This run uses the IHP SG13G2 PDK with a modified .lib file. The gates' delay, capacitance and power values were changed, so the results differ from those of the original IHP SG13G2. The other PDK files (.lef, .gds, wire RC) are unchanged.

`config.mk`:
```
export PLATFORM = ihp-sg13g2
export DESIGN_NAME = pellet_score
export DESIGN_NICKNAME = d
export VERILOG_FILES = /design/src/rtl/pacman_pkg.sv /design/src/rtl/pellet_score_bcd_add4.sv /design/src/rtl/pellet_score.sv
export SDC_FILE = /design/constraint.sdc
export NUM_CORES = 1
export LEC_CHECK = 0
export ABC_AREA = 1
export BUFFER_PORTS_ARGS = -buffer_cell sg13g2_buf_1
export CORE_MARGIN = 35
export CORE_UTILIZATION = 45
export DETAILED_ROUTE_END_ITERATION = 16
export GPL_TIMING_DRIVEN = 0
export LIB_FILES = /design/modified/sg13g2_stdcell_typ_1p20V_25C.lib
export PLACE_DENSITY = 0.67
export SLEW_MARGIN = 15
export SYNTH_ARGS = -nofsm -noshare
export SYNTH_HDL_FRONTEND = slang
export SYNTH_HIERARCHICAL = 1
export SYNTH_SLANG_ARGS = --single-unit
```
`constraint.sdc`:
```
create_clock -name clk -period 3.2 [get_ports clk]
set_input_delay 0.16 -clock clk [delete_from_list [all_inputs] [get_ports clk]]
set_output_delay 0.16 -clock clk [all_outputs]
set_load 0.03 [all_outputs]
```
`src/rtl/pacman_pkg.sv`:
```
// Shared constants, FSM state type and tile-index helper for the Pacman
// pellet/score logic.
package pacman_pkg;

    localparam int          TILE_COLS     = 20;
    localparam int          TILE_ROWS     = 15;
    localparam int          N_TILES       = 300;
    localparam logic [15:0] SCORE_MAX_BCD = 16'h9990;

    typedef enum logic [1:0] {
        INIT   = 2'd0,
        RUN    = 2'd1,
        WON    = 2'd2,
        FROZEN = 2'd3
    } state_e;

    // row*20 + col without a multiplier
    function automatic logic [8:0] tile_index(input logic [3:0] row, input logic [4:0] col);
        return ({5'd0, row} << 4) + ({5'd0, row} << 2) + {4'd0, col};
    endfunction

endpackage

```
`src/rtl/pellet_score_bcd_add4.sv`:
```
// Combinational 4-digit BCD adder; results above SCORE_MAX_BCD (or a carry
// out of the top digit) clamp to SCORE_MAX_BCD.
module bcd_add4 (
    input  logic [15:0] a_i,
    input  logic [15:0] b_i,
    output logic [15:0] sum_o
);
    import pacman_pkg::*;

    logic [4:0]  digit;
    logic        carry;
    logic [15:0] raw;

    always_comb begin
        digit = '0;
        carry = 1'b0;
        raw   = '0;
        for (int d = 0; d < 4; d++) begin
            digit = {1'b0, a_i[d*4 +: 4]} + {1'b0, b_i[d*4 +: 4]} + {4'd0, carry};
            carry = (digit > 5'd9);
            if (carry) begin
                digit = digit + 5'd6;
            end
            raw[d*4 +: 4] = digit[3:0];
        end
        sum_o = (carry || (raw > SCORE_MAX_BCD)) ? SCORE_MAX_BCD : raw;
    end

endmodule

```
`src/rtl/pellet_score.sv`:
```
// Pellet bitmap and BCD score keeper: clears eaten pellets through a 3-stage
// pipeline and exposes a registered pellet query for the display.
module pellet_score #(
    parameter int TILE_COLS  = 20,
    parameter int TILE_ROWS  = 15,
    parameter int PELLET_PTS = 10
) (
    input  logic        clk,
    input  logic        rst,
    input  logic [9:0]  PacX,
    input  logic [9:0]  PacY,
    input  logic        over,
    input  logic [4:0]  q_tile_x,
    input  logic [3:0]  q_tile_y,
    output logic        q_pellet,
    output logic [15:0] score,
    output logic [8:0]  remaining,
    output logic        won,
    output logic        ready,
    output logic [31:0] seg_data,
    output logic [1:0]  dbg_state
);
    import pacman_pkg::*;

    localparam logic [4:0]  COL_LIMIT = 5'(TILE_COLS);
    localparam logic [3:0]  ROW_LIMIT = 4'(TILE_ROWS);
    localparam logic [8:0]  TILE_CNT  = 9'(N_TILES);
    localparam logic [8:0]  LAST_IDX  = 9'(N_TILES - 1);
    localparam logic [15:0] PTS_BCD   = {8'h00, 4'(PELLET_PTS / 10), 4'h0};

    state_e              state_q, state_d;
    logic [8:0]          init_idx_q, init_idx_d;
    logic [N_TILES-1:0]  bitmap_q;

    logic                s0_valid_q, s0_valid_d;
    logic [8:0]          s0_idx_q, s0_idx_d;
    logic                s1_hit_q, s1_hit_d;
    logic [8:0]          s1_idx_q, s1_idx_d;
    logic [15:0]         score_q, score_d;
    logic [8:0]          remaining_q, remaining_d;
    logic                q_pellet_q, q_pellet_d;

    logic [4:0]          pac_col;
    logic [3:0]          pac_row;
    logic                pac_in_range;
    logic                q_in_range;
    logic [8:0]          q_idx;
    logic                eat_fire;
    logic [15:0]         score_sum;
    logic                unused_pacy;

    assign pac_col      = PacX[9:5];
    assign pac_row      = PacY[8:5];
    assign unused_pacy  = PacY[9];
    assign pac_in_range = (pac_col < COL_LIMIT) && (pac_row < ROW_LIMIT);
    assign q_in_range   = (q_tile_x < COL_LIMIT) && (q_tile_y < ROW_LIMIT);
    assign q_idx        = tile_index(q_tile_y, q_tile_x);

    // A clear in the cycle over is seen is dropped so the frozen score is final.
    assign eat_fire = (state_q == RUN) && s1_hit_q && !over && (remaining_q != 9'd0);

    bcd_add4 u_add (
        .a_i   (score_q),
        .b_i   (PTS_BCD),
        .sum_o (score_sum)
    );

    always_comb begin
        state_d    = state_q;
        init_idx_d = init_idx_q;
        case (state_q)
            INIT: begin
                init_idx_d = init_idx_q + 9'd1;
                if (init_idx_q == LAST_IDX) begin
                    state_d    = RUN;
                    init_idx_d = '0;
                end
            end
            RUN: begin
                if (over) begin
                    state_d = FROZEN;
                end else if (eat_fire && (remaining_q == 9'd1)) begin
                    state_d = WON;
                end
            end
            default: ;
        endcase
    end

    always_comb begin
        s0_valid_d  = (state_q == RUN) && pac_in_range;
        s0_idx_d    = tile_index(pac_row, pac_col);
        s1_idx_d    = s0_idx_q;
        // Forward the S2 clear so a same-tile sample right behind it reads empty.
        s1_hit_d    = (state_q == RUN) && s0_valid_q && bitmap_q[s0_idx_q]
                      && !(eat_fire && (s1_idx_q == s0_idx_q));
        score_d     = eat_fire ? score_sum : score_q;
        remaining_d = eat_fire ? (remaining_q - 9'd1) : remaining_q;
        q_pellet_d  = (state_q != INIT) && q_in_range && bitmap_q[q_idx];
    end

    always_ff @(posedge clk or posedge rst) begin
        if (rst) begin
            state_q     <= INIT;
            init_idx_q  <= '0;
            s0_valid_q  <= 1'b0;
            s0_idx_q    <= '0;
            s1_hit_q    <= 1'b0;
            s1_idx_q    <= '0;
            score_q     <= '0;
            remaining_q <= TILE_CNT;
            q_pellet_q  <= 1'b0;
        end else begin
            state_q     <= state_d;
            init_idx_q  <= init_idx_d;
            s0_valid_q  <= s0_valid_d;
            s0_idx_q    <= s0_idx_d;
            s1_hit_q    <= s1_hit_d;
            s1_idx_q    <= s1_idx_d;
            score_q     <= score_d;
            remaining_q <= remaining_d;
            q_pellet_q  <= q_pellet_d;
        end
    end

    // Bitmap has no reset: INIT rewrites every entry before RUN can read it.
    always_ff @(posedge clk) begin
        if (state_q == INIT) begin
            bitmap_q[init_idx_q] <= 1'b1;
        end else if (eat_fire) begin
            bitmap_q[s1_idx_q] <= 1'b0;
        end
    end

    assign q_pellet  = q_pellet_q;
    assign score     = score_q;
    assign remaining = remaining_q;
    assign won       = (state_q == WON);
    assign ready     = (state_q != INIT);
    assign seg_data  = {7'b0, remaining_q, score_q};
    assign dbg_state = state_q;

endmodule
```
`ihp-sg13g2_excerpts/config.mk`:
```
# From ihp-sg13g2/config.mk (excerpt)
# A value set with ?= is a default, which the design's own settings replace.
export DONT_USE_CELLS += \
sg13g2_lgcp_1 \
sg13g2_sighold \
sg13g2_slgcp_1 \
sg13g2_dfrbp_2
export IO_PLACER_V ?= Metal2
export IO_PLACER_H ?= Metal3
export MIN_ROUTING_LAYER    ?= Metal2
export MAX_ROUTING_LAYER    ?= Metal5
```
`ihp-sg13g2_excerpts/tech.lef`:
```
# From ihp-sg13g2/lef/sg13g2_tech.lef (excerpt)
LAYER Metal1
  TYPE ROUTING ;
  DIRECTION HORIZONTAL ;
  PITCH 0.42 ;
  WIDTH 0.16 ;
END Metal1
LAYER Metal2
  TYPE ROUTING ;
  DIRECTION VERTICAL ;
  PITCH 0.48 ;
  WIDTH 0.20 ;
END Metal2
LAYER Metal3
  TYPE ROUTING ;
  DIRECTION HORIZONTAL ;
  PITCH 0.42 ;
  WIDTH 0.20 ;
END Metal3
LAYER Metal4
  TYPE ROUTING ;
  DIRECTION VERTICAL ;
  PITCH 0.48 ;
  WIDTH 0.20 ;
END Metal4
LAYER Metal5
  TYPE ROUTING ;
  DIRECTION HORIZONTAL ;
  PITCH 0.42 ;
  WIDTH 0.20 ;
END Metal5
# From ihp-sg13g2/lef/sg13g2_stdcell.lef (excerpt)
SITE CoreSite
  CLASS CORE ;
  SIZE 0.48 BY 3.78 ;
END CoreSite
```
`ihp-sg13g2_excerpts/setRC.tcl`:
```
# From ihp-sg13g2/setRC.tcl (excerpt)
# kohm/um and pF/um, for estimates until the routed wires are extracted.
set_layer_rc -layer Metal2 -resistance 2.53519E-03 -capacitance 1.69121E-04
set_layer_rc -layer Metal3 -resistance 1.54329E-03 -capacitance 1.82832E-04
set_layer_rc -layer Metal4 -resistance 6.31424E-04 -capacitance 1.66454E-04
set_layer_rc -layer Metal5 -resistance 6.84051E-04 -capacitance 8.57431E-05
set_wire_rc -signal -resistance 2.07259E-03 -capacitance 1.73072E-04
set_wire_rc -clock -resistance 2.48603E-03 -capacitance 1.44812E-04
```
`ihp-sg13g2_excerpts/modified/cells.lib`:
```
/* Modified .lib (not the original IHP SG13G2 values) */
/* Excerpt of the modified library that the flow read. It holds, for a selection of cell families,
   the type with the most instances after synthesis (run 1). It also covers part of the worst setup
   path after synthesis (run 1). Delay tables are given for some arcs of that path, cut to the rows
   and columns near its slews and loads. The other tables are samples, cut to their first index
   points. Everything else is left out. */
/* /design/modified/sg13g2_stdcell_typ_1p20V_25C.lib (modified) */
library (sg13g2_stdcell_typ_1p20V_25C) {
  delay_model : table_lookup;
  capacitive_load_unit (1,pf);
  leakage_power_unit : "1pW";
  time_unit : "1ns";
  voltage_unit : "1V";
  input_threshold_pct_fall : 50;
  input_threshold_pct_rise : 50;
  nom_voltage : 1.2;
  output_threshold_pct_fall : 50;
  output_threshold_pct_rise : 50;
  slew_lower_threshold_pct_fall : 20;
  slew_lower_threshold_pct_rise : 20;
  slew_upper_threshold_pct_fall : 80;
  slew_upper_threshold_pct_rise : 80;
  power_lut_template (POWER_7x7ds1) {
    variable_1 : input_transition_time;
    variable_2 : total_output_net_capacitance;
  }
  lu_table_template (TIMING_DELAY_7x7ds1) {
    variable_1 : input_net_transition;
    variable_2 : total_output_net_capacitance;
  }
  power_lut_template (passive_POWER_7x1ds1) {
    variable_1 : input_transition_time;
  }
  cell (sg13g2_a21o_1) {
    area : 12.7008;
    cell_leakage_power : 381.493;
    pin (X) {
      direction : "output";
      function : "((A1*A2)+B1)";
      max_capacitance : 0.3;
      timing () {
        related_pin : "A1";
        timing_sense : positive_unate;
        timing_type : combinational;
        cell_rise (TIMING_DELAY_7x7ds1) {
          index_1 ("0.0186, 0.0966, 0.174");
          index_2 ("0.001, 0.0234, 0.039");
          values ( \
            "0.11873, 0.222646, 0.287345", \
            "0.171465, 0.275565, 0.340233", \
            "0.208838, 0.314589, 0.379307" \
          );
        }
      }
    }
    pin (A1) {
      direction : "input";
      capacitance : 0.00309804;
    }
    pin (A2) {
      direction : "input";
      capacitance : 0.00320037;
    }
    pin (B1) {
      direction : "input";
      capacitance : 0.00300006;
    }
  }
  cell (sg13g2_and3_1) {
    area : 12.7008;
    cell_leakage_power : 274.258;
    pin (X) {
      direction : "output";
      function : "(A*B*C)";
      max_capacitance : 0.3;
      timing () {
        related_pin : "A";
        timing_sense : positive_unate;
        timing_type : combinational;
        cell_rise (TIMING_DELAY_7x7ds1) {
          index_1 ("0.0186, 0.0966, 0.174");
          index_2 ("0.001, 0.0234, 0.039");
          values ( \
            "0.0836074, 0.153922, 0.194808", \
            "0.113181, 0.183971, 0.225124", \
            "0.13471, 0.206927, 0.248101" \
          );
        }
      }
    }
    pin (A) {
      direction : "input";
      capacitance : 0.00225679;
    }
    pin (B) {
      direction : "input";
      capacitance : 0.00223782;
    }
    pin (C) {
      direction : "input";
      capacitance : 0.00224501;
    }
  }
  cell (sg13g2_buf_2) {
    area : 9.072;
    cell_leakage_power : 294.103;
    pin (X) {
      direction : "output";
      function : "A";
      max_capacitance : 0.6;
    }
    pin (A) {
      direction : "input";
      capacitance : 0.0031955;
    }
  }
  cell (sg13g2_buf_8) {
    area : 23.5872;
    pin (X) {
      direction : "output";
      function : "A";
      max_capacitance : 2.4;
      timing () {
        related_pin : "A";
        timing_sense : positive_unate;
        timing_type : combinational;
        cell_rise (TIMING_DELAY_7x7ds1) {
          index_1 ("0.0186, 0.0966");
          index_2 ("0.001, 0.1872");
          values ( \
            "0.0826882, 0.190492", \
            "0.138644, 0.248189" \
          );
        }
      }
    }
    pin (A) {
      direction : "input";
      capacitance : 0.0104503;
    }
  }
  cell (sg13g2_dfrbpq_1) {
    area : 48.9888;
    cell_leakage_power : 995.506;
    pin (Q) {
      direction : "output";
      function : "IQ";
      max_capacitance : 0.3;
      timing () {
        related_pin : "CLK";
        timing_sense : non_unate;
        timing_type : rising_edge;
        cell_fall (TIMING_DELAY_7x7ds1) {
          index_1 ("0.0186, 0.0966");
          index_2 ("0.0234, 0.039, 0.0648, 0.108");
          values ( \
            "0.173568, 0.202297, 0.249713, 0.329056", \
            "0.204888, 0.23373, 0.281122, 0.36034" \
          );
        }
      }
    }
    pin (CLK) {
      direction : "input";
      capacitance : 0.00279738;
      internal_power () {
        rise_power (passive_POWER_7x1ds1) {
          index_1 ("0.0186, 0.0966, 0.174");
          values ( \
            "0.0102735, 0.00991427, 0.00993882" \
          );
        }
      }
    }
    pin (D) {
      direction : "input";
      capacitance : 0.00143382;
    }
    pin (RESET_B) {
      direction : "input";
      capacitance : 0.00513753;
    }
    ff (IQ,IQN) {
      clear : "RESET_B'";
      clocked_on : "CLK";
      next_state : "D";
    }
  }
  cell (sg13g2_inv_1) {
    area : 5.4432;
    cell_leakage_power : 70.5636;
    pin (Y) {
      direction : "output";
      function : "!(A)";
      max_capacitance : 0.3;
      timing () {
        related_pin : "A";
        timing_sense : negative_unate;
        timing_type : combinational;
        cell_rise (TIMING_DELAY_7x7ds1) {
          index_1 ("0.0186, 0.0966, 0.174");
          index_2 ("0.001, 0.0234");
          values ( \
            "0.01748, 0.0721624", \
            "0.0338584, 0.108272", \
            "0.0420404, 0.136876" \
          );
        }
      }
    }
    pin (A) {
      direction : "input";
      capacitance : 0.00329757;
    }
  }
  cell (sg13g2_mux2_1) {
    area : 18.144;
    cell_leakage_power : 564.116;
    pin (X) {
      direction : "output";
      function : "(!S*A0)+(S*A1)";
      max_capacitance : 0.3;
      timing () {
        related_pin : "A0";
        timing_sense : positive_unate;
        timing_type : combinational;
        cell_fall (TIMING_DELAY_7x7ds1) {
          index_1 ("0.0186, 0.0966");
          index_2 ("0.001, 0.0234, 0.039");
          values ( \
            "0.0991291, 0.175048, 0.213275", \
            "0.131359, 0.20839, 0.246807" \
          );
        }
      }
    }
    pin (A0) {
      direction : "input";
      capacitance : 0.00319763;
    }
    pin (A1) {
      direction : "input";
      capacitance : 0.0033173;
    }
    pin (S) {
      direction : "input";
      capacitance : 0.00580786;
    }
  }
  cell (sg13g2_nand2_1) {
    area : 7.2576;
    cell_leakage_power : 122.681;
    pin (Y) {
      direction : "output";
      function : "!(A*B)";
      max_capacitance : 0.3;
      internal_power () {
        related_pin : "B";
        rise_power (POWER_7x7ds1) {
          index_1 ("0.0186, 0.0966");
          index_2 ("0.001, 0.0234, 0.039");
          values ( \
            "0.00174552, 0.00187754, 0.00185545", \
            "0.00160901, 0.00175573, 0.00176038" \
          );
        }
      }
    }
    pin (A) {
      direction : "input";
      capacitance : 0.00265506;
    }
    pin (B) {
      direction : "input";
      capacitance : 0.00273987;
    }
  }
  cell (sg13g2_nand2_2) {
    area : 10.8864;
    pin (Y) {
      direction : "output";
      function : "!(A*B)";
      max_capacitance : 0.6;
      timing () {
        related_pin : "B";
        timing_sense : negative_unate;
        timing_type : combinational;
        cell_rise (TIMING_DELAY_7x7ds1) {
          index_1 ("0.0186, 0.0966, 0.174");
          index_2 ("0.001, 0.0468");
          values ( \
            "0.0223976, 0.0821955", \
            "0.0443832, 0.121489", \
            "0.0556915, 0.152922" \
          );
        }
      }
    }
    pin (A) {
      direction : "input";
      capacitance : 0.00514429;
    }
    pin (B) {
      direction : "input";
      capacitance : 0.00525608;
    }
  }
  cell (sg13g2_nor2_1) {
    area : 7.2576;
    cell_leakage_power : 114.434;
    pin (Y) {
      direction : "output";
      function : "!(A+B)";
      max_capacitance : 0.3;
      timing () {
        related_pin : "A";
        timing_sense : negative_unate;
        timing_type : combinational;
        cell_rise (TIMING_DELAY_7x7ds1) {
          index_1 ("0.0186, 0.0966");
          index_2 ("0.001, 0.0234, 0.039");
          values ( \
            "0.0482401, 0.198855, 0.3021", \
            "0.0754522, 0.234646, 0.338239" \
          );
        }
      }
    }
    pin (A) {
      direction : "input";
      capacitance : 0.0040137;
    }
    pin (B) {
      direction : "input";
      capacitance : 0.00385316;
    }
  }
  cell (sg13g2_o21ai_1) {
    area : 9.072;
    cell_leakage_power : 182.362;
    pin (Y) {
      direction : "output";
      function : "!((A1+A2)*B1)";
      max_capacitance : 0.3;
      timing () {
        related_pin : "A1";
        timing_sense : negative_unate;
        timing_type : combinational;
        cell_rise (TIMING_DELAY_7x7ds1) {
          index_1 ("0.0186, 0.0966, 0.174");
          index_2 ("0.001, 0.0234");
          values ( \
            "0.102267, 0.342149", \
            "0.145883, 0.391729", \
            "0.174243, 0.43416" \
          );
        }
      }
      internal_power () {
        related_pin : "B1";
        rise_power (POWER_7x7ds1) {
          index_1 ("0.0186, 0.0966");
          index_2 ("0.001, 0.0234");
          values ( \
            "0.0021922, 0.00285698", \
            "0.00199367, 0.00255146" \
          );
        }
      }
    }
    pin (A1) {
      direction : "input";
      capacitance : 0.00300068;
    }
    pin (A2) {
      direction : "input";
      capacitance : 0.00297313;
    }
    pin (B1) {
      direction : "input";
      capacitance : 0.00285657;
    }
  }
  cell (sg13g2_or4_1) {
    area : 14.5152;
    cell_leakage_power : 156.377;
    pin (X) {
      direction : "output";
      function : "(A+B+C+D)";
      max_capacitance : 0.3;
      timing () {
        related_pin : "A";
        timing_sense : positive_unate;
        timing_type : combinational;
        cell_rise (TIMING_DELAY_7x7ds1) {
          index_1 ("0.0186, 0.0966");
          index_2 ("0.001, 0.0234, 0.039");
          values ( \
            "0.0790335, 0.160513, 0.21221", \
            "0.129437, 0.210738, 0.262452" \
          );
        }
      }
    }
    pin (A) {
      direction : "input";
      capacitance : 0.00310542;
    }
    pin (B) {
      direction : "input";
      capacitance : 0.00299658;
    }
    pin (C) {
      direction : "input";
      capacitance : 0.00295727;
    }
    pin (D) {
      direction : "input";
      capacitance : 0.00285875;
    }
  }
  cell (sg13g2_tiehi) {
    area : 7.2576;
    cell_leakage_power : 111.487;
    pin (L_HI) {
      direction : "output";
      function : "1";
    }
  }
  cell (sg13g2_xnor2_1) {
    area : 14.5152;
    cell_leakage_power : 235.668;
    pin (Y) {
      direction : "output";
      function : "!(A^B)";
      max_capacitance : 0.3;
      timing () {
        related_pin : "B";
        timing_sense : non_unate;
        timing_type : combinational;
        cell_rise (TIMING_DELAY_7x7ds1) {
          index_1 ("0.0186, 0.0966");
          index_2 ("0.001, 0.0234");
          values ( \
            "0.0626962, 0.239679", \
            "0.100334, 0.287577" \
          );
        }
      }
    }
    pin (A) {
      direction : "input";
      capacitance : 0.00573423;
    }
    pin (B) {
      direction : "input";
      capacitance : 0.00519008;
    }
  }
}
```
(results with the modified .lib)
# Cells and area after synthesis (run 1), for the excerpt's cell types
# synth_cells_by_type
cell_type	n	total_area_um2
nand2_1	744	5399.7
o21ai_1	642	5824.2
dfrbpq_1	357	17489.0
inv_1	325	1769.0
buf_2	116	1052.4
buf_8	79	1863.4
nand2_2	79	860.0
nor2_1	34	246.8
xnor2_1	25	362.9
mux2_1	17	308.4
a21o_1	10	127.0
and3_1	3	38.1
or4_1	1	14.5
tiehi	1	7.3
types not in the excerpt (21)	927	9652.6
all cells	3360	45015.3

# Worst setup path after synthesis (run 1), arc by arc
# Ideal clock, no wire load.
# synth_launch
kind	register to register
launch_clock_arrival_ns	0.0000
# synth_path_arcs
cell_type	pins	edge_in_out	input_transition_ns	output_load_pF	arc_delay_ns	out_arrival_ns
dfrbpq_1	CLK to Q	rise to fall	0.0000	0.0445	0.2049	0.2049
nand2_1	B to Y	fall to rise	0.1174	0.0055	0.0667	0.2716
nand2_2	B to Y	rise to fall	0.0493	0.0078	0.0532	0.3247
xnor2_1	B to Y	fall to rise	0.0347	0.0147	0.1797	0.5044
nand2_2	B to Y	rise to fall	0.2001	0.0087	0.0879	0.5923
nand3_1	B to Y	fall to rise	0.0533	0.0081	0.0583	0.6506
nand2_2	A to Y	rise to fall	0.0552	0.0185	0.0726	0.7232
nand2_2	A to Y	fall to rise	0.0648	0.0052	0.0354	0.7585
nand2_2	A to Y	rise to fall	0.0400	0.0078	0.0448	0.8034
xnor2_1	B to Y	fall to rise	0.0358	0.0171	0.2002	1.0035
nand2_2	B to Y	rise to fall	0.2342	0.0081	0.0908	1.0943
nand2_2	B to Y	fall to rise	0.0556	0.0081	0.0433	1.1376
[7 not listed]	-	-	-	-	-	-
nand2_2	A to Y	fall to rise	0.0606	0.0052	0.0344	1.6931
nand2_2	A to Y	rise to fall	0.0400	0.0102	0.0500	1.7431
nand2_2	A to Y	fall to rise	0.0419	0.0079	0.0337	1.7768
nand2_2	A to Y	rise to fall	0.0446	0.0051	0.0403	1.8171
nand2_2	A to Y	fall to rise	0.0297	0.0081	0.0308	1.8479
nand3_1	A to Y	rise to fall	0.0423	0.0132	0.1164	1.9643
nand2_2	B to Y	fall to rise	0.1213	0.0057	0.0566	2.0209
nand3_1	B to Y	rise to fall	0.0401	0.0051	0.0777	2.0986
nand2_2	A to Y	fall to rise	0.0650	0.0187	0.0570	2.1556
buf_8	A to X	rise to rise	0.0623	0.0422	0.1381	2.2937
nand2_1	A to Y	rise to fall	0.0534	0.0032	0.0456	2.3393
mux2_1	A0 to X	fall to fall	0.0424	0.0014	0.1105	2.4498
# synth_path_end
arrival_time_ns	2.4498
required_time_ns	3.0980
slack_ns	0.6482

(results with the modified .lib)
==> results of run 1 <==
## routing by layer
metal,track usage [%],vias up,share of wire [%]
Metal3,22.9,2170,44
Metal5,0.391,-,1.5
Metal4,3.46,180,15
Metal2,30.1,12300,39
Metal1,-,12200,-
## through the flow
stage	total power, uW	hold WS [ns]	cell area, um^2
2_1_floorplan	6490	0.159	47500
3_3_place_gp	6940	0.160	48000
3_5_place_dp	7090	0.169	49500
4_1_cts	12400	0.00451	52300
5_1_grt	12700	0.0215	52400
6_report	12500	0.0693	52400
## power by group through the flow
stage | registers (uW) | clock network [uW] | logic [uW]
6_report | 5520 | 5350 | 1610
5_1_grt | 5520 | 5470 | 1670
4_1_cts | 5520 | 5310 | 1520
3_5_place_dp | 5590 | 0 | 1490
3_3_place_gp | 5590 | 0 | 1350
2_1_floorplan | 5580 | 0 | 911
## cell usage after synthesis (all sizes together)
cell	count
nand2	823
o21ai	642
nand3	538
dfrbpq	357
inv	349
buf	318
nand2b	167
nor2	47
xnor2	25
xor2	20
mux2	17
nand4	17
nand3b	15
a21o	10
and3	3
a21oi	2
nor3	2
nor4	2
a221oi	1
nor2b	1
or2	1
or4	1
tiehi	1
tielo	1
## flip-flops by register name, summed over array words and instances, names as in the netlist
name / flops
s0_valid_q: 1
s1_idx_q: 9
init_idx_q: 9
bitmap_q: 300
remaining: 9
s1_hit_q: 1
s0_idx_q: 9
q_pellet: 1
score: 16
dbg_state: 2
## layout make-up
class                   instances  area, um^2
flip-flops and latches        357       17500
inverters                     349        2020
clock buffers                  58        2610
plain buffers                 318        4920
multi-input cells            2334       20600
diodes                          1        5.44
fillers                      5782       45500
repair buffers                301        2310
tie cells                     340        2470
## cell usage in the layout, fill, tap and decap left out, types with 16 or more instances in the layout
master / n
nand2_1: 744
tiehi: 302
nand4_1: 17
nor2_1: 34
buf_4: 37
buf_16: 79
nand2_2: 79
buf_2: 119
dfrbpq_1: 356
tielo: 38
buf_1: 350
mux2_1: 17
nand3_1: 538
o21ai_1: 642
buf_8: 81
xor2_1: 20
inv_1: 325
xnor2_1: 25
nand2b_2: 16
nand2b_1: 151
## path summary, 6_finish.rpt
check                       startpoint      endpoint  slack, ns  cells past startpoint
max                        q_tile_y[0]      q_pellet       0.02                     22
min                            PacY[6]   s0_idx_q[4]       0.07                      4
max reg2reg                s0_idx_q[0]      s1_hit_q       0.07                     17
min reg2reg                s0_idx_q[4]   s1_idx_q[4]       0.18                      0
max in group asynchronous          rst   s1_idx_q[4]       1.27                      7
min in group asynchronous          rst  remaining[8]       0.52                      4
## critical path: cells and delay by family
family / cells / cell delay (ns)
buffers and inverters: 9 / 2.25
and+or+nand+nor: 13 / 1.14
## logic make-up (layout without fill, tap and decap cells)
kind of cell,count (synthesis),count (layout),share of synthesized area [%]
buf+inv,667,1026,15.4
other cells,2,341,0.0322
simple gates,1617,1617,30.3
xor+xnor,45,45,1.45
mux,17,17,0.685
flops,357,357,38.9
compound gates,655,655,13.3
## repair_timing
item / CTS / global route
hold buffers: 11 / 0
hold endpoints to repair: 11 / 0
gates resized for setup: 1 / 6
endpoints found under the setup margin: 9 / 83
setup buffers: 1 / 8
pin swaps: 1 / 2
==> results.py, run 1 <==
metrics = {
    "die": {
        "die_area_mm2": 0.149,
        "initial_utilization_pct": 46.0,
        "die_w_um": 386,
        "die_y_um": 386,
        "rows": 82,
        "core-area_mm2": 0.0979,
        "n_tap_cell": 0,
        "io_pins": 94,
    },
    "sta": {
        "timing.final.ws_setup_ns": 0.0249,
        "period_minus_slack_ns": 3.18,
        "tns_ns": 0,
        "tightestPinTransition_ns": 0.968,
        "fin_skew_ns": 0.0200,
        "hold_violations": 0,
        "finalMaxSlewViolations": 0,
        "fin_crit_sh_pct": 99.2,
        "drv_fanout": 0,
        "maxSlewHeadroom_pct": 61.4,
        "setup_viol": 0,
        "max_freq_ghz": 0.315,
    },
    "setup_path": {
        "start_kind": "input pin",
        "path_cells": "buf_1 > nand2_2 > buf_8 > nand2_2 > buf_16 > buf_16 > buf_1 > buf_16 > buf_1 > nand2b_1 > nand3_1 > nand3_1 > nand3_1 > nand2_1 > nand2_2 > nand2_1 > inv_1 > nand3_1 > nand3_1 > nand2_2 > inv_2 > nor2_2",
        "cp.arrival_ns": 3.57,
        "cp.required_ns": 3.60,
        "cpMaxStageDelayCell": "buf_1",
        "critical-path-max-stage-delay_ns": 0.75,
        "critPathKind": "input pin to register",
        "cp_common_cell": "nand3_1",
        "crit_fanout": 8,
        "cp-end-kind": "register",
    },
    "placed_design": {
        "io_buffers": 70,
        "hpwl_mm": 132,
        "dpl_worst_slack_ns": -0.307,
        "gp_congestion": 0.596,
        "dp.cells": 3979,
    },
    "synthesis": {
        "synth.cell_area_mm2": 0.0450,
        "synthCells": 3360,
        "yosysTopAreaCell": "dfrbpq_1",
        "synth.area.top_cells": "dfrbpq_1 39%, o21ai_1 13%, nand2_1 12%",
        "syn_area_per_cell_um2": 13.4,
        "seq_area_frac_synth_pct": 38.9,
        "yosys_warnings": 4,
        "post-synth-top-area-fraction_pct": 38.9,
        "ys_types": 35,
        "ys_ff_latch": 357,
    },
    "clock_tree": {
        "clockBufferDepth": 3,
        "root_buffer": "buf_16",
        "insertion_delay_ns": 0.51,
        "cts_tree": "done",
        "clk_pin_slew_ns": 0.04,
        "clock_sinks": 357,
        "cts_buffers": 54,
        "htree_levels": 3,
    },
    "layout": {
        "fin_cells": 4058,
        "final_layout_size_suffix_gt1_share_pct": 11.1,
        "fin_util_pct": 53.5,
        "nNetsFinal": 4087,
        "syn_to_final_growth_pct": 16.4,
    },
    "grt": {
        "grtUsageTotal_pct": 14.0,
        "antenna_found_initial": 1,
        "first_global_vias": 24600,
        "grt_max_degree": 9,
        "grt_first_pass_wirelength_mm": 223,
        "overflow": 0,
    },
    "power": {
        "intPower_uw": 9860,
        "p_seq_share_pct": 44.2,
        "switching_share_pct": 21.0,
        "power_density_mw_per_mm2": 238,
        "irDropWorstVdd_mv": 19.1,
        "p_switching_uw": 2620,
        "pwr-share-clk_pct": 42.8,
        "leakage_uw": 5.80,
        "comb_power_share_pct": 12.9,
    },
    "route": {
        "via_per_inst": 6.61,
        "dr_wl_metal4_mm": 24.9,
        "wl_per_cell_um": 40.6,
        "first_pass_iters": 5,
        "num_vias": 26800,
        "drt_iter0_drc": 2801,
        "ant_nets": 0,
        "remaining_drc_errors": 0,
        "wl_mm": 165,
        "route.metal3.wl_mm": 73.0,
        "drt-metal2-wl_mm": 64.5,
    },
    "min_path": {
        "hp-class": "input pin to register",
    },
    "job": {
        "drv_cap": 0,
    },
    "outcome": {
        "status": "completed",
    },
}
(Power assumes the default switching activity.)
==> run 2, diff against run 1 <==
--- a/config.mk
+++ b/config.mk
@@ -7,6 +7,7 @@
 export LEC_CHECK = 0
 export ABC_AREA = 1
 export BUFFER_PORTS_ARGS = -buffer_cell sg13g2_buf_1
+export CORE_ASPECT_RATIO = 1.25
 export CORE_MARGIN = 35
 export CORE_UTILIZATION = 45
 export DETAILED_ROUTE_END_ITERATION = 16
(results with the modified .lib)
==> results.py, run 2 (same netlist as run 1, synthesis figures left out) <==
metrics = {
    "outcome": {
        "status": "completed",
    },
    "sta": {
        "period_minus_slack_ns": 3.14,
        "fin_hold_ws_ns": 0.0690,
        "hold_violations": 0,
        "setup_viol": 0,
        "drv_fanout": 0,
        "fin_skew_ns": 0.0166,
        "maxSlewHeadroom_pct": 64.7,
        "finalMaxSlewViolations": 0,
        "timing.final.ws_setup_ns": 0.0597,
        "fin_crit_sh_pct": 98.1,
        "max_freq_ghz": 0.318,
        "tightestPinTransition_ns": 0.886,
    },
    "layout": {
        "num-fill-cells": 5774,
        "top_register": "bitmap_q",
        "largest_reg_flops": 300,
        "final_cell_mix": "744 x nand2_1, 642 x o21ai_1, 538 x nand3_1, 357 x dfrbpq_1, 344 x buf_1",
        "fin_cells": 4050,
        "syn_to_final_growth_pct": 16.2,
        "regArea_mm2": 0.0175,
        "n_antenna_cell": 0,
        "mostFrequentLayoutCell": "nand2_1",
        "multiInputGateArea_mm2": 0.0206,
        "final_layout_size_suffix_gt1_share_pct": 11.1,
        "nNetsFinal": 4080,
    },
    "placed_design": {
        "hpwl_mm": 133,
        "gp_congestion": 0.616,
        "dp.cells": 3978,
        "io_buffers": 70,
        "dpl_worst_slack_ns": -0.299,
    },
    "route": {
        "drt_iter0_drc": 3154,
        "ant_nets": 0,
        "wl_mm": 164,
        "wl_per_cell_um": 40.6,
        "num_vias": 27200,
        "via_per_inst": 6.71,
        "first_pass_iters": 5,
        "remaining_drc_errors": 0,
    },
    "grt": {
        "grtUsageTotal_pct": 13.9,
        "overflow": 0,
        "first_global_vias": 24600,
        "grt_max_degree": 9,
        "antenna_found_initial": 0,
        "grt_first_pass_wirelength_mm": 222,
    },
    "die": {
        "die_area_mm2": 0.149,
        "die_y_um": 424,
        "n_tap_cell": 0,
        "io_pins": 94,
        "die_w_um": 353,
        "rows": 92,
        "core-area_mm2": 0.0983,
        "initial_utilization_pct": 45.8,
    },
    "min_path": {
        "hp-class": "input pin to register",
    },
    "setup_path": {
        "critPathKind": "input pin to register",
        "start_kind": "input pin",
        "cp.required_ns": 3.59,
        "crit_fanout": 8,
        "cp-end-kind": "register",
        "cp.arrival_ns": 3.53,
    },
    "clock_tree": {
        "clock_sinks": 357,
        "htree_levels": 3,
        "root_buffer": "buf_16",
        "insertion_delay_ns": 0.51,
        "cts_tree": "done",
        "cts_buffers": 54,
        "clk_pin_slew_ns": 0.04,
        "clockBufferDepth": 3,
    },
    "job": {
        "drv_cap": 0,
    },
    "power": {
        "irDropWorstVdd_mv": 17.4,
        "power_density_mw_per_mm2": 238,
        "leakage_uw": 5.88,
    },
}
## run 2: what timing repair did
| action | CTS | global route |
|---|---|---|
| setup endpoints to repair | 8 | 83 |
| pin swaps | 0 | 1 |
| hold buffers | 10 | 0 |
| endpoints found under the hold margin | 11 | 0 |
| resized for setup | 1 | 5 |
| setup buffers | 1 | 4 |
## run 2: metrics by stage
step | area [um^2] | utilization [%] | power, uW | setup TNS [ns]
final | 52300 | 53.2 | 12500 | 0
after CTS | 52300 | 53.2 | 12400 | 0
after global routing | 52300 | 53.2 | 12600 | -0.0153
after detailed placement | 49500 | 50.3 | 7080 | -1.21
after global placement | 48000 | 48.8 | 6930 | 0
after floorplan | 47500 | - | 6490 | 0
## run 2: final cells by class
| class | instances | share of cell area (%) |
|---|---|---|
| inverters | 349 | 3.87 |
| tie cells | 340 | 4.72 |
| flip-flops and latches | 357 | 33.4 |
| clock buffers | 58 | 4.99 |
| plain buffers | 317 | 9.35 |
| repair buffers | 295 | 4.31 |
| multi-input cells | 2334 | 39.3 |
## run 2: path summary, 6_finish.rpt
path                              from          end  slack (ns)  cells past startpoint
max                        q_tile_y[0]     q_pellet        0.06                     22
min                            PacY[6]  s0_idx_q[8]        0.07                      4
max reg2reg                s0_idx_q[0]     s1_hit_q        0.15                     17
min reg2reg                s0_idx_q[4]  s1_idx_q[4]        0.18                      0
max in group asynchronous          rst  s1_idx_q[2]        2.08                      5
min in group asynchronous          rst    score[15]        0.16                      3
## run 2: critical path: stages
cell,delay (ns)
buf_1,0.19
nand2_2,0.09
buf_8,0.15
nand2_2,0.06
buf_16,0.14
buf_16,0.13
buf_1,0.69
buf_16,0.35
buf_1,0.55
nand2_2,0.10
nand3_1,0.06
nand3_1,0.08
nand3_1,0.14
nand3_1,0.22
nand2_2,0.09
nor2_2,0.04
nand2_1,0.03
nand2_1,0.04
inv_1,0.03
nand2_2,0.08
inv_2,0.04
nor2_2,0.07
## run 2: power breakdown
group / switching (uW) / total [uW] / internal (uW)
sequential: 26.3 / 5530 / 5500
clock: 1550 / 5350 / 3790
combinational: 1020 / 1590 / 563
total: 2600 / 12500 / 9860
## run 2: routing by layer
metal	vias to the layer above	global-route usage [%]	part of all wire, %	routed length (um)
Metal2	12400	32.2	40	65700
Metal4	195	5.19	19	31800
Metal1	12200	-	-	-
Metal3	2432	19.8	39	64600
Metal5	-	0.371	1.4	2330
==> run 3, diff against run 2 <==
--- a/config.mk
+++ b/config.mk
@@ -13,7 +13,7 @@
 export DETAILED_ROUTE_END_ITERATION = 16
 export GPL_TIMING_DRIVEN = 0
 export LIB_FILES = /design/modified/sg13g2_stdcell_typ_1p20V_25C.lib
-export PLACE_DENSITY = 0.67
+export PLACE_DENSITY = 0.62
 export SLEW_MARGIN = 15
 export SYNTH_ARGS = -nofsm -noshare
 export SYNTH_HDL_FRONTEND = slang
(results with the modified .lib)
==> results.py, run 3 (same netlist as run 1, synthesis figures left out) <==
metrics = {
    "clock_tree": {
        "clockBufferDepth": 3,
        "insertion_delay_ns": 0.51,
        "clk_pin_slew_ns": 0.04,
        "root_buffer": "buf_16",
        "clock_sinks": 357,
        "cts_tree": "done",
        "cts_buffers": 54,
        "htree_levels": 3,
    },
    "layout": {
        "largest_reg_flops": 300,
        "n_antenna_cell": 0,
        "nNetsFinal": 4080,
        "num-fill-cells": 5845,
        "final_cell_area_mm2": 0.0523,
        "final_layout_size_suffix_gt1_share_pct": 11.2,
        "mostFrequentLayoutCell": "nand2_1",
        "syn_to_final_growth_pct": 16.2,
        "top_register": "bitmap_q",
        "final_cell_mix": "744 x nand2_1, 642 x o21ai_1, 538 x nand3_1, 356 x dfrbpq_1, 338 x buf_1",
    },
    "route": {
        "via_per_inst": 6.71,
        "num_vias": 27200,
        "drt_iter0_drc": 3400,
        "remaining_drc_errors": 0,
        "wl_per_cell_um": 41.6,
        "ant_nets": 0,
        "wl_mm": 169,
        "first_pass_iters": 5,
    },
    "sta": {
        "finalMaxSlewViolations": 0,
        "fin_skew_ns": 0.0233,
        "max_freq_ghz": 0.318,
        "drv_fanout": 0,
        "tightestPinTransition_ns": 0.890,
        "maxSlewHeadroom_pct": 64.5,
        "timing.final.ws_setup_ns": 0.0575,
        "period_minus_slack_ns": 3.14,
        "fin_crit_sh_pct": 98.2,
        "hold_violations": 0,
        "tns_ns": 0,
        "rsz0062_at_grt": "no",
        "setup_viol": 0,
    },
    "die": {
        "core-area_mm2": 0.0983,
        "io_pins": 94,
        "die_y_um": 424,
        "rows": 92,
        "initial_utilization_pct": 45.8,
        "die_area_mm2": 0.149,
        "die_w_um": 353,
        "n_tap_cell": 0,
    },
    "outcome": {
        "status": "completed",
    },
    "setup_path": {
        "critical-path-max-stage-delay_ns": 0.56,
        "cpMaxStageDelayCell": "buf_1",
        "ff2ff_setup_slack_ns": 0.06,
        "critPathKind": "input pin to register",
        "r2r-end": "s1_hit_q",
        "start_kind": "input pin",
        "cp-end-kind": "register",
        "cp.required_ns": 3.57,
        "crit_fanout": 8,
        "cp_common_cell": "nand3_1",
        "path_cells": "buf_4 > buf_1 > buf_4 > buf_1 > buf_2 > buf_1 > nand3_1 > nand3_1 > nand3_1 > nand3_1 > nand2_2 > nand3_1 > nand3_1 > nand2_2 > inv_2 > nor2_2",
        "rr_worst_depth": 17,
        "cp.arrival_ns": 3.51,
        "worstReg2RegStart": "s0_idx_q[0]",
    },
    "grt": {
        "grt_max_degree": 9,
        "grt_first_pass_wirelength_mm": 226,
        "use_metal4_pct": 4.45,
        "use_metal2_pct": 33.4,
        "grt-busiest-layer": "Metal2",
        "grt_util_metal3_pct": 20.5,
        "first_global_vias": 24600,
        "grtUsageTotal_pct": 14.3,
        "antenna_found_initial": 0,
        "overflow": 0,
    },
    "placed_design": {
        "dpl_cell_area_mm2": 0.0495,
        "hpwl_mm": 137,
        "dpl_worst_slack_ns": -0.412,
        "io_buffers": 70,
        "gp_congestion": 0.583,
    },
    "power": {
        "leakage_uw": 5.84,
        "irDropWorstVdd_mv": 11.6,
        "power_density_mw_per_mm2": 238,
    },
    "min_path": {
        "min_from": "PacY[6]",
        "whs_endpoint": "s0_idx_q[4]",
        "hp-class": "input pin to register",
        "min_path_cells": 4,
    },
    "job": {
        "drv_cap": 0,
    },
}
## run 3: stage by stage
stage | total power (uW) | utilization, % | std cells | hold WS (ns)
after global routing | 12700 | 53.2 | 4050 | 0.0166
after detailed placement | 7080 | 50.4 | 3979 | 0.165
after floorplan | 6490 | - | 3698 | 0.159
after CTS | 12400 | 53.2 | 4048 | 0.00395
final | 12500 | 53.2 | 4050 | 0.0793
after global placement | 6950 | 48.8 | 3768 | 0.167
## run 3: where the power goes
group	internal [uW]	switching, uW
Sequential	5500	25.9
Combinational	564	1030
Clock	3790	1550
## run 3: area by class of cell
| cell class | count | area [um^2] | share of cell area [%] |
|---|---|---|---|
| multi-input cells | 2334 | 20600 | 39.3 |
| inverters | 349 | 2020 | 3.87 |
| clock buffers | 58 | 2610 | 4.99 |
| plain buffers | 317 | 4890 | 9.35 |
| flip-flops and latches | 357 | 17500 | 33.4 |
| tie cells | 340 | 2470 | 4.72 |
| repair buffers | 295 | 2270 | 4.34 |
## run 3: worst max-delay path by stage
stage,from,to,slack [ns],cells past startpoint
2_1_floorplan,score[1],score[4],0.65,30
3_3_place_gp,score[1],score[9],0.26,30
3_5_place_dp,q_tile_x[0],q_pellet,-0.41,16
4_1_cts,score[1],score[12],0.003,31
5_1_grt,dbg_state[1],bitmap_q[98],0.01,13
6_report,q_tile_x[0],q_pellet,0.06,16
## run 3: metal layers
metal | part of all wire (%) | wire [um]
Metal2 | 42 | 70300
Metal3 | 40 | 67100
Metal4 | 17 | 28500
Metal5 | 1.6 | 2640
## run 3: repair_timing
| action | in CTS | in global routing |
|---|---|---|
| endpoints found under the hold margin | 11 | 0 |
| endpoints found under the setup margin | 20 | 46 |
| pin swaps | 0 | 2 |
| setup buffers | 0 | 3 |
| resized for setup | 2 | 11 |
| hold buffers | 11 | 0 |
## run 3: critical path: cells and delay by family
family        cells  cell delay [ns]
buf+inv           7             2.37
simple gates      9             0.98
